**config.mk**
```make
export PLATFORM = asap7
export DESIGN_NAME = mac_unit_flat
export DESIGN_NICKNAME = d
export VERILOG_FILES = /design/src/rtl/mac_unit_if.sv /design/src/rtl/mac_unit.sv /design/src/flat_wrapper.sv
export SDC_FILE = /design/constraint.sdc
export NUM_CORES = 1
export LEC_CHECK = 0
export ABC_AREA = 1
export BUFFER_PORTS_ARGS = -buffer_cell BUFx2_ASAP7_75t_R
export CELL_PAD_IN_SITES_DETAIL_PLACEMENT = 0
export CELL_PAD_IN_SITES_GLOBAL_PLACEMENT = 2
export CORE_MARGIN = 2
export CORE_UTILIZATION = 37
export CORNER = BC
export CTS_CLUSTER_DIAMETER = 25
export DETAILED_ROUTE_END_ITERATION = 12
export PLACE_DENSITY = 0.84
export SETUP_SLACK_MARGIN = 30.0
export SLEW_MARGIN = 10
export SYNTH_ARGS = -nofsm -noshare
export SYNTH_HDL_FRONTEND = slang
export SYNTH_SLANG_ARGS = --single-unit
```
**constraint.sdc**
```tcl
# times in ps, capacitances in fF
create_clock -name clk -period 620 [get_ports clk]
set_input_delay 62 -clock clk [delete_from_list [all_inputs] [get_ports clk]]
set_output_delay 62 -clock clk [all_outputs]
set_load 2 [all_outputs]
```
**src/rtl/mac_unit_if.sv**
```systemverilog
// Register-side bus of the multiply-accumulate peripheral: operand words, control word,
// result and completion interrupt.
interface mac_unit_if #(
    parameter int LANES = 4,
    parameter int ACC_W = 16
);
    logic [8*LANES-1:0] MAC_INA;
    logic [8*LANES-1:0] MAC_INB;
    logic [7:0]         MAC_CTRL;
    logic [ACC_W-1:0]   MAC_OUT;
    logic               IRQ_MAC;

    modport master (
        output MAC_INA,
        output MAC_INB,
        output MAC_CTRL,
        input  MAC_OUT,
        input  IRQ_MAC
    );

    modport slave (
        input  MAC_INA,
        input  MAC_INB,
        input  MAC_CTRL,
        output MAC_OUT,
        output IRQ_MAC
    );
endinterface

```
**src/rtl/mac_unit.sv**
```systemverilog
// Sequential lane-wise 8x8 dot-product engine: one multiply per clock into a 16-bit accumulator,
// one-cycle IRQ on completion. Define MAC_SAT_EN to clamp after every step instead of wrapping.
module mac_unit #(
    parameter int LANES = 4,
    parameter int ACC_W = 16
) (
    input  logic      clk,
    input  logic      reset,
    mac_unit_if.slave bus
);
    localparam int OPW   = 8 * LANES;
    localparam int SUM_W = ACC_W + 2;

    typedef enum logic [1:0] {
        ST_IDLE = 2'd0,
        ST_RUN  = 2'd1,
        ST_DONE = 2'd2
    } state_t;

    state_t             state_r;
    state_t             state_nxt_s;

    logic [OPW-1:0]     a_r;
    logic [OPW-1:0]     b_r;
    logic [1:0]         lane_cnt_r;
    logic               signed_r;
    logic               irq_en_r;
    logic [ACC_W-1:0]   acc_r;
    logic [1:0]         lane_idx_r;
    logic               start_prev_r;
    logic [ACC_W-1:0]   mac_out_r;
    logic               irq_r;

    logic [OPW-1:0]     a_nxt_s;
    logic [OPW-1:0]     b_nxt_s;
    logic [1:0]         lane_cnt_nxt_s;
    logic               signed_nxt_s;
    logic               irq_en_nxt_s;
    logic [ACC_W-1:0]   acc_nxt_s;
    logic [1:0]         lane_idx_nxt_s;
    logic [ACC_W-1:0]   mac_out_nxt_s;
    logic               irq_nxt_s;

    logic               en_s;
    logic               start_s;
    logic [1:0]         last_lane_s;
    logic [7:0]         a_lane_s;
    logic [7:0]         b_lane_s;
    logic signed [SUM_W-1:0] a_ext_s;
    logic signed [SUM_W-1:0] b_ext_s;
    logic signed [SUM_W-1:0] prod_s;
    logic signed [SUM_W-1:0] acc_ext_s;
    logic signed [SUM_W-1:0] sum_s;
    logic [ACC_W-1:0]   acc_step_s;
    logic               ctrl_unused_s;

    // Clamp a widened sum into the signed or unsigned accumulator range.
    function automatic logic [ACC_W-1:0] clamp_acc(input logic signed [SUM_W-1:0] sum,
                                                   input logic is_signed);
        logic signed [SUM_W-1:0] hi;
        logic signed [SUM_W-1:0] lo;
        if (is_signed) begin
            hi = {2'b00, 1'b0, {(ACC_W-1){1'b1}}};
            lo = {2'b11, 1'b1, {(ACC_W-1){1'b0}}};
        end else begin
            hi = {2'b00, {ACC_W{1'b1}}};
            lo = {SUM_W{1'b0}};
        end
        if (sum > hi) begin
            clamp_acc = hi[ACC_W-1:0];
        end else if (sum < lo) begin
            clamp_acc = lo[ACC_W-1:0];
        end else begin
            clamp_acc = sum[ACC_W-1:0];
        end
    endfunction

    assign en_s          = bus.MAC_CTRL[7];
    assign ctrl_unused_s = bus.MAC_CTRL[6];
    assign start_s       = bus.MAC_CTRL[1] & ~start_prev_r & en_s & (state_r == ST_IDLE);

    // Lane-count code 00 means all four lanes, so the last index is simply code-1 modulo 4.
    assign last_lane_s = lane_cnt_r - 2'd1;

    assign a_lane_s  = a_r[{lane_idx_r, 3'b000} +: 8];
    assign b_lane_s  = b_r[{lane_idx_r, 3'b000} +: 8];
    assign a_ext_s   = {{(SUM_W-8){signed_r & a_lane_s[7]}}, a_lane_s};
    assign b_ext_s   = {{(SUM_W-8){signed_r & b_lane_s[7]}}, b_lane_s};
    assign prod_s    = a_ext_s * b_ext_s;
    assign acc_ext_s = {{(SUM_W-ACC_W){signed_r & acc_r[ACC_W-1]}}, acc_r};
    assign sum_s     = acc_ext_s + prod_s;

`ifdef MAC_SAT_EN
    assign acc_step_s = clamp_acc(sum_s, signed_r);
`else
    logic [SUM_W-ACC_W-1:0] sum_unused_s;
    assign sum_unused_s = sum_s[SUM_W-1:ACC_W];
    assign acc_step_s   = sum_s[ACC_W-1:0];
`endif

    // FSM state register.
    always_ff @(posedge clk or negedge reset) begin
        if (!reset) begin
            state_r <= ST_IDLE;
        end else begin
            state_r <= state_nxt_s;
        end
    end

    // FSM next-state logic; dropping EN aborts from any state.
    always_comb begin
        state_nxt_s = state_r;
        if (!en_s) begin
            state_nxt_s = ST_IDLE;
        end else begin
            case (state_r)
                ST_IDLE: begin
                    if (start_s) begin
                        state_nxt_s = ST_RUN;
                    end else begin
                        state_nxt_s = ST_IDLE;
                    end
                end
                ST_RUN: begin
                    if (lane_idx_r == last_lane_s) begin
                        state_nxt_s = ST_DONE;
                    end else begin
                        state_nxt_s = ST_RUN;
                    end
                end
                ST_DONE: state_nxt_s = ST_IDLE;
                default: state_nxt_s = ST_IDLE;
            endcase
        end
    end

    // FSM output logic: next values for the operand latches, accumulator and outputs.
    always_comb begin
        a_nxt_s        = a_r;
        b_nxt_s        = b_r;
        lane_cnt_nxt_s = lane_cnt_r;
        signed_nxt_s   = signed_r;
        irq_en_nxt_s   = irq_en_r;
        acc_nxt_s      = acc_r;
        lane_idx_nxt_s = lane_idx_r;
        mac_out_nxt_s  = mac_out_r;
        irq_nxt_s      = 1'b0;
        if (!en_s) begin
            lane_idx_nxt_s = 2'd0;
        end else begin
            case (state_r)
                ST_IDLE: begin
                    if (start_s) begin
                        a_nxt_s        = bus.MAC_INA;
                        b_nxt_s        = bus.MAC_INB;
                        lane_cnt_nxt_s = bus.MAC_CTRL[5:4];
                        signed_nxt_s   = bus.MAC_CTRL[3];
                        irq_en_nxt_s   = bus.MAC_CTRL[0];
                        acc_nxt_s      = bus.MAC_CTRL[2] ? mac_out_r : {ACC_W{1'b0}};
                        lane_idx_nxt_s = 2'd0;
                    end else begin
                        lane_idx_nxt_s = lane_idx_r;
                    end
                end
                ST_RUN: begin
                    acc_nxt_s      = acc_step_s;
                    lane_idx_nxt_s = lane_idx_r + 2'd1;
                end
                ST_DONE: begin
                    mac_out_nxt_s = acc_r;
                    irq_nxt_s     = irq_en_r;
                end
                default: begin
                    lane_idx_nxt_s = 2'd0;
                end
            endcase
        end
    end

    // Datapath and output registers.
    always_ff @(posedge clk or negedge reset) begin
        if (!reset) begin
            a_r          <= {OPW{1'b0}};
            b_r          <= {OPW{1'b0}};
            lane_cnt_r   <= 2'd0;
            signed_r     <= 1'b0;
            irq_en_r     <= 1'b0;
            acc_r        <= {ACC_W{1'b0}};
            lane_idx_r   <= 2'd0;
            start_prev_r <= 1'b0;
            mac_out_r    <= {ACC_W{1'b0}};
            irq_r        <= 1'b0;
        end else begin
            a_r          <= a_nxt_s;
            b_r          <= b_nxt_s;
            lane_cnt_r   <= lane_cnt_nxt_s;
            signed_r     <= signed_nxt_s;
            irq_en_r     <= irq_en_nxt_s;
            acc_r        <= acc_nxt_s;
            lane_idx_r   <= lane_idx_nxt_s;
            start_prev_r <= bus.MAC_CTRL[1];
            mac_out_r    <= mac_out_nxt_s;
            irq_r        <= irq_nxt_s;
        end
    end

    assign bus.MAC_OUT = mac_out_r;
    assign bus.IRQ_MAC = irq_r;
endmodule

```
**src/flat_wrapper.sv**
```systemverilog
// flat-port wrapper written by rule: the top's interface ports become plain ports
module mac_unit_flat 
#(
    parameter int LANES = 4,
    parameter int ACC_W = 16
)
  (clk, reset, bus_MAC_INA, bus_MAC_INB, bus_MAC_CTRL, bus_MAC_OUT, bus_IRQ_MAC);
  mac_unit_if #(.LANES(LANES), .ACC_W(ACC_W)) bus_i ();
  input  logic clk;
  input  logic reset;
  input wire logic [$bits(bus_i.MAC_INA)-1:0] bus_MAC_INA;
  input wire logic [$bits(bus_i.MAC_INB)-1:0] bus_MAC_INB;
  input wire logic [$bits(bus_i.MAC_CTRL)-1:0] bus_MAC_CTRL;
  output wire logic [$bits(bus_i.MAC_OUT)-1:0] bus_MAC_OUT;
  output wire logic [$bits(bus_i.IRQ_MAC)-1:0] bus_IRQ_MAC;
  assign bus_i.MAC_INA = bus_MAC_INA;
  assign bus_i.MAC_INB = bus_MAC_INB;
  assign bus_i.MAC_CTRL = bus_MAC_CTRL;
  assign bus_MAC_OUT = bus_i.MAC_OUT;
  assign bus_IRQ_MAC = bus_i.IRQ_MAC;
  mac_unit #(.LANES(LANES), .ACC_W(ACC_W)) u_core (.clk(clk), .reset(reset), .bus(bus_i));
endmodule
```
==> results of run 1 <==
metal layers:
| layer | GRT usage, % | share of wire (%) |
|---|---|---|
| M2 | 14.92 | 42 |
| M7 | 0 | 0 |
| M5 | 1.329 | 2.4 |
| M6 | 0 | 0 |
| M4 | 2.995 | 9.5 |
| M3 | 11.24 | 46 |
cells by family (layout without fill, tap and decap cells):
| kind of cell | count (synthesis) | count (layout) | share of synthesized area (%) |
|---|---|---|---|
| simple gates | 299 | 299 | 21.60 |
| compound gates | 254 | 254 | 21.21 |
| buf+inv | 157 | 305 | 7.108 |
| flops | 106 | 106 | 31.44 |
| xor+xnor | 70 | 70 | 8.819 |
| fa+ha+maj | 62 | 62 | 9.789 |
| other cells | 1 | 106 | 0.03423 |
synth_stat cells, drive strengths merged:
library cell  instances  area share [%]
AOI22                12             1.4
FA                   60             9.6
NOR3                  2            0.25
TIEHI                 1           0.034
AND2                 58             4.0
AOI21                26             2.4
OR2                   3            0.21
AND3                 22             1.5
OAI22                 6            0.68
AO32                 11             1.0
DFFASRHQN           106              31
INV                 116             4.1
AO21                 67             4.6
BUF                  41             3.0
XNOR2                10             1.3
NAND2               116             8.3
NOR2                 98             7.4
MAJ                   2            0.21
AO221                 1            0.11
OA21                 85             6.8
XOR2                 60             7.6
OA22                  4            0.46
OAI21                42             3.8
critical path, cell delays in order, from the launching register on:
cell and delay [ps]:
DFFASRHQNx1 45, BUFx6f 16, BUFx6f 14, BUFx6f 14, BUFx3 17, OAI21x1 8
NOR2x1 12, NOR2x2 17, BUFx6f 18, INVx1 6, AND3x1 21, XOR2x2 28
XOR2x2 27, FAx1 29, INVx1 14, FAx1 48, FAx1 55, FAx1 55
NOR2x1 17, NOR2x1 14, AND2x2 17, AO221x1 23, NAND2x1 11, AO21x1 18
OAI21x1 7, AO21x1 21, AOI22x1 10
metrics by stage:
step	setup WS [ps]	utilization, %	setup TNS (ps)	hold WS [ps]
2_1_floorplan	11.09	-	0	40.50
3_3_place_gp	-26.09	41.92	-48.32	45.21
3_5_place_dp	-31.89	41.92	-73.01	45.19
4_1_cts	19.79	44.01	0	3.786
5_1_grt	-6.169	44.17	-6.169	1.726
6_report	17.11	44.17	0	7.343
worst max-delay path by stage:
stage                              start                to  depth (start not counted)
finish              u_core.lane_idx_r[0]  u_core.acc_r[14]                         26
global route        u_core.lane_idx_r[0]  u_core.acc_r[14]                         29
CTS                 u_core.lane_idx_r[0]  u_core.acc_r[14]                         29
detailed placement  u_core.lane_idx_r[0]  u_core.acc_r[14]                         22
global placement    u_core.lane_idx_r[0]  u_core.acc_r[14]                         22
floorplan           u_core.lane_idx_r[0]  u_core.acc_r[14]                         26
final cells by class:
cell class / count / area (sq um) / share of cell area, %
clock buffers: 10 / 1.094 / 0.7280
tie cells: 106 / 4.636 / 3.087
multi-input cells: 685 / 79.27 / 52.78
clock inverters: 6 / 0.7873 / 0.5242
flip-flops and latches: 106 / 40.18 / 26.75
well taps: 136 / 3.966 / 2.640
inverters: 116 / 5.322 / 3.543
repair buffers: 173 / 14.94 / 9.950
flip-flops by register name (all words and copies together) (netlist names), 2 cells and up:
name                count
u_core.a_r             32
u_core.state_r          2
u_core.lane_cnt_r       2
u_core.b_r             32
u_core.bus.MAC_OUT     16
u_core.lane_idx_r       2
u_core.acc_r           16
timing repair:
| item | 4_1_cts | 5_1_grt |
|---|---|---|
| setup buffers | 47 | 5 |
| setup endpoints to repair | 7 | 6 |
| pin swaps | 59 | 23 |
| resized for setup | 20 | 3 |
==> qor.txt, run 1 <==
Syn_area_per_cell: 0.1347 sq um
Critical Path End Type: flop
H-tree depth: 3
CTS Sinks: 106
Die W: 22.58 um
CP Data Required Time: 658 ps
HPWL Detailed: 2017 um
Post-Syn Area: 127.8 sq um
Crit path DAT: 641 ps
Hold Path Stages: 1
Hold Path Sink: u_core.start_prev_r
Largest net degree at the start of global routing: 85
Worst R2R Setup Slack: 17 ps
CORE AREA: 340.1 sq um
Initial Utilization: 37.58%
Fillers: 1771
Boundary Pins: 91
Headroom to the max-slew limit: 32.39%
Final worst path period need: 602.9 ps
Final wirelength: 2505 um
TritonCTS buffer count: 9
Max Fclk: 1659 MHz
Vias per cell: 6.286
Cells after synthesis: 949
NumNets Final: 1331
Gr usage total: 6.195%
Drt drc: 0
M2 WL: 1063 um
R2r endpoint: u_core.acc_r[14]
Post-placement cell count: 1270
Worst r2r path cells: 26
Setup Viol. Count Final: 0
Worst-skew pair later-pin latency: 54 ps
Die Y-Extent: 22.58 um
Die area: 510.0 sq um
Vias in the first global route: 7874
Most common cell after layout, fill and taps aside: INVx1
Clk slew on worst S/H paths: 23 ps
CP max FO: 7
Distinct cells, synth: 34
Final period util: 97.24%
Post-DP Area: 142.5 sq um
Cell area after layout: 150.2 sq um
Skew final: 4.609 ps
FF+latch count, synth: 106
IO buf count: 89
Max_cap viols: 0
Fin. Hold Viols: 0
Clock Path Buffers: 2
N_diodes: 0
Non-Filler Instances: 1338
Status: complete, no violations
Share of layout cells above drive strength 1: 37.27%
First-pass GRT wire length: 4082 um
Iter 0 DRT Violations: 114
GR Overflow Total: 0
RSZ-0062 raised after global routing: true
Layout area overhead: 17.54%
GP Congestion: 0.5384
Cts hold-fix bufs: 0
WL per Instance: 1.872 um
Antenna-violating nets left: 0
Type of the worst setup path: reg2reg
M3 WL: 1145 um
Worst r2r src: u_core.lane_idx_r[0]
CTS root buffer: BUFx4
Slew @ Worst Pin: 216.4 ps
Critical hold path startpoint: bus_MAC_CTRL[1]
Register area share after synthesis: 31.44%
Slew Viols, Final: 0
CP startpoint kind: flop
Wire length on M4: 238 um
Clock tree from TritonCTS: done
Via count: 8410
FP Rows: 68
Commonest non-fill, non-tap cells in the layout: 108 x INVx1, 106 x DFFASRHQNx1, 106 x TIEHIx1
Syn. warnings: 1
Drt first pass iters: 4
Hold crit path type: in2reg
Power of run 1 is not shown: default switching activity piles up to over one toggle a cycle in this logic, so the estimate is an artifact.
==> run 2: changes to the inputs <==
--- a/config.mk
+++ b/config.mk
@@ -5,10 +5,10 @@
 export SDC_FILE = /design/constraint.sdc
 export NUM_CORES = 1
 export LEC_CHECK = 0
-export ABC_AREA = 1
 export BUFFER_PORTS_ARGS = -buffer_cell BUFx2_ASAP7_75t_R
 export CELL_PAD_IN_SITES_DETAIL_PLACEMENT = 0
 export CELL_PAD_IN_SITES_GLOBAL_PLACEMENT = 2
+export CORE_ASPECT_RATIO = 1.4
 export CORE_MARGIN = 2
 export CORE_UTILIZATION = 37
 export CORNER = BC
==> run 2 against run 1 <==
- the run now ends with negative setup slack unresolved
- critical path depth grew 4
- setup slack lost 25 ps
- utilization grew 1.1 points
- non-clock buffer count grew 20
- critical path type unchanged
- critical endpoint unchanged
==> qor.txt, run 2 <==
Hold crit path type: in2reg
GR Overflow Total: 0 (unchanged)
Post-layout util: 45.31% (+1.1 points)
Setup Viol. Count Final: 1 (+1)
Synth top area share: 32.70% (+1.3 points)
Critical path's slowest cell: DFFASRHQNx1
M2 WL: 912 um (-14%)
Final wirelength: 2392 um (-4.5%)
Initial Utilization: 37.57% (about the same)
Antenna-violating nets left: 0 (unchanged)
Post-Syn Area: 122.9 sq um (-3.8%)
Top-count cell post-synth: DFFASRHQNx1
Die Y-Extent: 25.56 um (+13%)
Top flop regs: u_core.a_r x32, u_core.b_r x32
Final period util: 101.2% (+4.0 points)
Type of the worst setup path: reg2reg
NumNets Final: 1291 (-3.0%)
H-tree depth: 3 (unchanged)
Worst r2r src: u_core.lane_idx_r[0]
Iter 0 DRT Violations: 241 (+110%)
Via count: 7985 (-5.1%)
Post-synth top flop: DFFASRHQNx1
Cell mode on critical path: MAJx2
Drt drc: 0 (unchanged)
Failing checks: negative setup slack
Fin. Hold Viols: 0 (unchanged)
Post-synth top cells: 106 x DFFASRHQNx1, 99 x INVx1, 91 x NOR2x1, 86 x AO21x1, 71 x NAND2x1
M3 WL: 1224 um (+6.9%)
N_diodes: 0 (unchanged)
Critical hold path startpoint: bus_MAC_CTRL[1]
Clock tree from TritonCTS: done
CTS root buffer: BUFx8
GP Congestion: 0.5649 (+4.9%)
Area contributors post-synth: DFFASRHQNx1 33%, FAx1 10%, XNOR2x2 7.3%
CP startpoint kind: flop
Vias per cell: 6.049 (-3.8%)
Worst setup startpoint: u_core.lane_idx_r[0]
Critical Path End Type: flop
Skew final: 2.799 ps (-1.810 ps)
Max Fclk: 1593 MHz (-4.0%)
CORE AREA: 327.1 sq um (-3.8%)
Largest net degree at the start of global routing: 82 (-3.5%)
Distinct cells, synth: 41 (+21%)
Die W: 19.40 um (-14%)
RSZ-0062 raised after global routing: true
Layout area overhead: 20.61%
Die area: 496.0 sq um (-2.8%)
Share of layout cells above drive strength 1: 42.43% (+5.2 points)
Commonest non-fill, non-tap cells in the layout: 106 x DFFASRHQNx1, 106 x TIEHIx1, 97 x INVx1
Final worst path period need: 627.7 ps (+24.80 ps)
Status: finished, violations left
Vias in the first global route: 7741 (-1.7%)
Register area share after synthesis: 32.70% (+1.3 points)
Clock Path Buffers: 2 (unchanged)
WL per Instance: 1.812 um (-3.2%)
Fillers: 1760 (-0.62%)
Headroom to the max-slew limit: 39.18% (+6.8 points)
Clk slew on worst S/H paths: 15 ps (-8 ps)
Syn. warnings: 1 (unchanged)
Syn_area_per_cell: 0.1370 sq um (+1.7%)
Fraction of registers with async set/reset: 100.0% (unchanged)
Crit path DAT: 657 ps (+15 ps)
Max_cap viols: 0 (unchanged)
HPWL Detailed: 1965 um (-2.6%)
FF+latch count, synth: 106 (unchanged)
Worst-skew pair later-pin latency: 44 ps (-10 ps)
Slew @ Worst Pin: 194.6 ps (-21.73 ps)
Drt first pass iters: 4 (unchanged)
Wire length on M4: 190 um (-20%)
Gr usage total: 6.017% (-0.18 points)
IO buf count: 89 (unchanged)
Cells after synthesis: 897 (-5.5%)
Final worst slack: -7.687 ps (-24.80 ps)
Slew Viols, Final: 0 (unchanged)
Boundary Pins: 91 (unchanged)
CP Data Required Time: 649 ps (-9 ps)
CTS Sinks: 106 (unchanged)
FP Rows: 79 (+16%)
CP max FO: 8 (+1)
Post-synth top area cell: DFFASRHQNx1
First-pass GRT wire length: 3919 um (-4.0%)
Slowest stage delay, CP: 49 ps (-6 ps)
TritonCTS buffer count: 9 (unchanged)
[run 2: worst paths after layout]
check,end,cells past startpoint,slack [ps]
min in group asynchronous,u_core.a_r[21],1,42
worst max-delay path,u_core.acc_r[14],30,-8
worst min register to register,u_core.acc_r[0],1,45
max in group asynchronous,u_core.acc_r[15],2,463
worst min-delay path,u_core.start_prev_r,1,17
worst max register to register,u_core.acc_r[14],30,-8
[run 2: logic make-up after synthesis]
logic type,share of synthesized area (%)
other,0.03559
flip-flops,32.70
AO/OA/AOI/OAI,16.68
buffers and inverters,7.059
AND/OR/NAND/NOR,20.35
adder cells (fa/ha/maj),12.42
XOR/XNOR,10.76
[run 2: per-layer routing]
layer | part of all wire, % | track usage [%] | vias up
M1 | - | - | 3134
M2 | 38 | 12.49 | 4574
M3 | 51 | 12.60 | 239
M4 | 7.9 | 2.522 | 38
M5 | 2.7 | 1.655 | 0
M6 | 0 | 0 | 0
M7 | 0 | 0 | -
[run 2: through the flow]
step	TNS [ps]	area (sq um)	setup slack, ps	std cells	hold WS, ps
global route	-83.87	148.2	-28.94	1320	13.36
finish	-7.687	148.2	-7.687	1320	17.34
detailed placement	-34.47	142.4	-23.01	1282	43.75
floorplan	-114.4	128.2	-49.65	1002	41.60
CTS	-10.26	147.5	-10.26	1315	13.88
global placement	-25.12	142.4	-16.16	1282	42.93
[run 2: worst max-delay path: cells and delay by family (launching register included)]
family | cells | cell delay (ps)
fa+ha+maj | 11 | 236
simple gates | 6 | 95
buf+inv | 6 | 90
compound gates | 4 | 69
xor+xnor | 3 | 67
flops | 1 | 49
[run 2: timing repair]
item | 4_1_cts | 5_1_grt
hold buffers | 0 | 0
gates cloned | 1 | 0
endpoints found under the setup margin | 6 | 7
setup buffers | 16 | 5
pin swaps | 23 | 10
resized for setup | 14 | 9
[run 2: final cells by class]
class / instances / area, sq um / area share (%)
inverter: 101 / 4.491 / 3.030
tap: 158 / 4.607 / 3.108
multi-input combinational: 640 / 74.94 / 50.56
sequential: 106 / 40.18 / 27.11
clock buffer: 10 / 1.750 / 1.180
tie: 106 / 4.636 / 3.128
timing repair buffer: 193 / 16.43 / 11.09
clock inverter: 6 / 1.181 / 0.7968
Power of run 2 is left out for the same reason.
==> run 3: changes to the inputs <==
--- a/config.mk
+++ b/config.mk
@@ -5,6 +5,7 @@
 export SDC_FILE = /design/constraint.sdc
 export NUM_CORES = 1
 export LEC_CHECK = 0
+export ABC_AREA = 1
 export BUFFER_PORTS_ARGS = -buffer_cell BUFx2_ASAP7_75t_R
 export CELL_PAD_IN_SITES_DETAIL_PLACEMENT = 0
 export CELL_PAD_IN_SITES_GLOBAL_PLACEMENT = 2
==> run 3 against run 2 <==
- the run now ends clean
- setup slack better by 30 ps
- global-route usage increased by 0.068 points
- critical path depth down 8
- register-to-register slack improved by 30 ps
- die area rose by 3.3%
- sequential share of layout area is 0.96 points lower
- count of clock-buffer cells in the layout rose by 2
- cell count up 4.5%
- first-iteration DRC count down 27%
- worst hold slack worse by 0.88 ps
- clock skew is 0.92 ps higher
- critical path type unchanged
==> qor.txt, run 3 (synthesis gave the netlist of run 1 again) <==
Status: complete, no violations
Hold crit path type: in2reg
Max Fclk: 1672 MHz (+4.9%)
Storage cell area: 40.18 sq um (unchanged)
Drt first pass iters: 4 (unchanged)
Clock Path Buffers: 2 (unchanged)
First-pass GRT wire length: 4073 um (+3.9%)
Headroom to the max-slew limit: 33.09% (-6.1 points)
Slew @ Worst Pin: 214.1 ps (+19.47 ps)
Cts hold-fix bufs: 0 (unchanged)
Worst R2R Setup Slack: 22 ps (+30 ps)
Type of the worst setup path: reg2reg
Gr busiest metal: M2
FP Rows: 80 (+1.3%)
GR Overflow Total: 0 (unchanged)
Antenna-violating nets left: 0 (unchanged)
Via count: 8409 (+5.3%)
Initial Utilization: 37.91% (+0.34 points)
Drt drc: 0 (unchanged)
CP Data Required Time: 649 ps (about the same)
Post-placement cell count: 1299 (+1.3%)
Critical Path End Type: flop
Crit path DAT: 627 ps (-30 ps)
Max_cap viols: 0 (unchanged)
Clk slew on worst S/H paths: 16 ps (about the same)
Layout area overhead: 20.24%
CP startpoint kind: flop
M3 WL: 1271 um (+3.8%)
IO buf count: 89 (unchanged)
Slowest stage delay, CP: 59 ps (+10 ps)
Boundary Pins: 91 (unchanged)
Top flop regs: u_core.a_r x32, u_core.b_r x32
TritonCTS buffer count: 9 (unchanged)
Vias in the first global route: 8106 (+4.7%)
GR Layer Usage M4: 2.515% (-0.0074 points)
Die Y-Extent: 25.99 um (+1.7%)
HPWL Detailed: 2010 um (+2.3%)
Hold Path Stages: 1 (unchanged)
Most common cell after layout, fill and taps aside: INVx1
Commonest non-fill, non-tap cells in the layout: 108 x INVx1, 106 x DFFASRHQNx1, 106 x TIEHIx1
GP Congestion: 0.5686 (+0.65%)
GR Util M2: 12.91% (+0.43 points)
Clock tree from TritonCTS: done
Hold Path Sink: u_core.start_prev_r
Slew Viols, Final: 0 (unchanged)
Iter 0 DRT Violations: 176 (-27%)
Largest net degree at the start of global routing: 56 (-32%)
Critical path's slowest cell: FAx1
R2r endpoint: u_core.acc_r[14]
Fin. Hold Viols: 0 (unchanged)
CP max FO: 7 (-1)
Gr usage total: 6.085% (+0.068 points)
H-tree depth: 3 (unchanged)
Final period util: 96.47% (-4.8 points)
CTS Sinks: 106 (unchanged)
CORE AREA: 337.1 sq um (+3.0%)
Worst r2r path cells: 22 (-27%)
Die area: 512.1 sq um (+3.3%)
Fillers: 1829 (+3.9%)
RSZ-0062 raised after global routing: true
N_diodes: 0 (unchanged)
Skew final: 3.721 ps (+0.9225 ps)
Buf/Inv on CP: 3 (-3)
Non-Filler Instances: 1380 (+4.5%)
NumNets Final: 1349 (+4.5%)
Share of layout cells above drive strength 1: 38.61% (-3.8 points)
Die W: 19.71 um (+1.6%)
M3 GRT Util: 12.51% (-0.088 points)
M2 WL: 963 um (+5.6%)
CP cell instances: BUFx6f > BUFx12f > AO21x1 > AO21x1 > NAND2x2 > AND3x1 > XOR2x2 > XNOR2x2 > FAx1 > INVx1 > FAx1 > FAx1 > FAx1 > NOR2x1 > NOR2x1 > AND2x2 > AO221x1 > NAND2x1 > AO21x1 > OAI21x1 > AO21x1 > AOI22x1
Setup Viol. Count Final: 0 (-1)
Final wirelength: 2508 um (+4.8%)
Wire length on M4: 201 um (+5.8%)
Vias per cell: 6.093 (+0.73%)
Area of the multi-input gates: 79.48 sq um (+6.1%)
WL per Instance: 1.817 um (+0.29%)
Worst-skew pair later-pin latency: 45 ps (about the same)
Critical hold path startpoint: bus_MAC_CTRL[1]
CTS root buffer: BUFx8
Final worst path period need: 598.1 ps (-29.59 ps)
Largest delay contributor family on the critical path: adder cells
Worst r2r src: u_core.lane_idx_r[0]
run 3: how the worst max path moves through the flow:
stage	slack (ps)	cells past startpoint	to	start
5_1_grt	0.5	23	u_core.acc_r[14]	u_core.lane_idx_r[0]
4_1_cts	25	23	u_core.acc_r[14]	u_core.lane_idx_r[0]
3_5_place_dp	-16	22	u_core.acc_r[15]	u_core.lane_idx_r[0]
2_1_floorplan	11	26	u_core.acc_r[14]	u_core.lane_idx_r[0]
3_3_place_gp	-12	22	u_core.acc_r[15]	u_core.lane_idx_r[0]
6_report	22	22	u_core.acc_r[14]	u_core.lane_idx_r[0]
run 3: area by class of cell:
class	instances	area share, %
multi-input cells	685	51.72
flip-flops and latches	106	26.15
repair buffers	189	10.77
inverters	116	3.492
well taps	160	3.036
tie cells	106	3.017
clock buffers	12	1.300
clock inverters	4	0.3985
repair inverters	2	0.1139
run 3: layer usage:
metal | up-vias | part of all wire, %
M3 | 257 | 51
M1 | 3322 | -
M2 | 4782 | 38
M6 | 0 | 0
M5 | 0 | 2.9
M7 | - | 0
M4 | 48 | 8.0
run 3: repair_timing:
item | CTS | global route
resized for setup | 24 | 16
pin swaps | 50 | 50
cloned | 4 | 0
setup endpoints to repair | 5 | 5
setup buffers | 32 | 29
run 3: worst reg2reg max path, stage by stage, from the launching register on:
cell	delay (ps)
DFFASRHQNx1	43
BUFx6f	23
BUFx12f	21
AO21x1	17
AO21x1	20
NAND2x2	17
AND3x1	28
XOR2x2	27
XNOR2x2	29
FAx1	38
INVx1	14
FAx1	52
FAx1	59
FAx1	55
NOR2x1	17
NOR2x1	15
AND2x2	18
AO221x1	23
NAND2x1	12
AO21x1	19
OAI21x1	8
AO21x1	21
AOI22x1	11
run 3: per-stage QoR:
step | util (%) | setup slack, ps | hold slack [ps] | cell area, sq um | setup TNS [ps]
floorplan | - | 11.09 | 40.50 | 133.0 | 0
global placement | 42.59 | -11.93 | 44.72 | 143.6 | -16.62
detailed placement | 42.59 | -16.02 | 43.82 | 143.6 | -25.11
CTS | 44.64 | 25.29 | 14.10 | 150.5 | 0
global route | 45.58 | 0.5088 | 13.69 | 153.7 | 0
finish | 45.58 | 21.90 | 16.46 | 153.7 | 0
Power of run 3 is left out for the same reason.
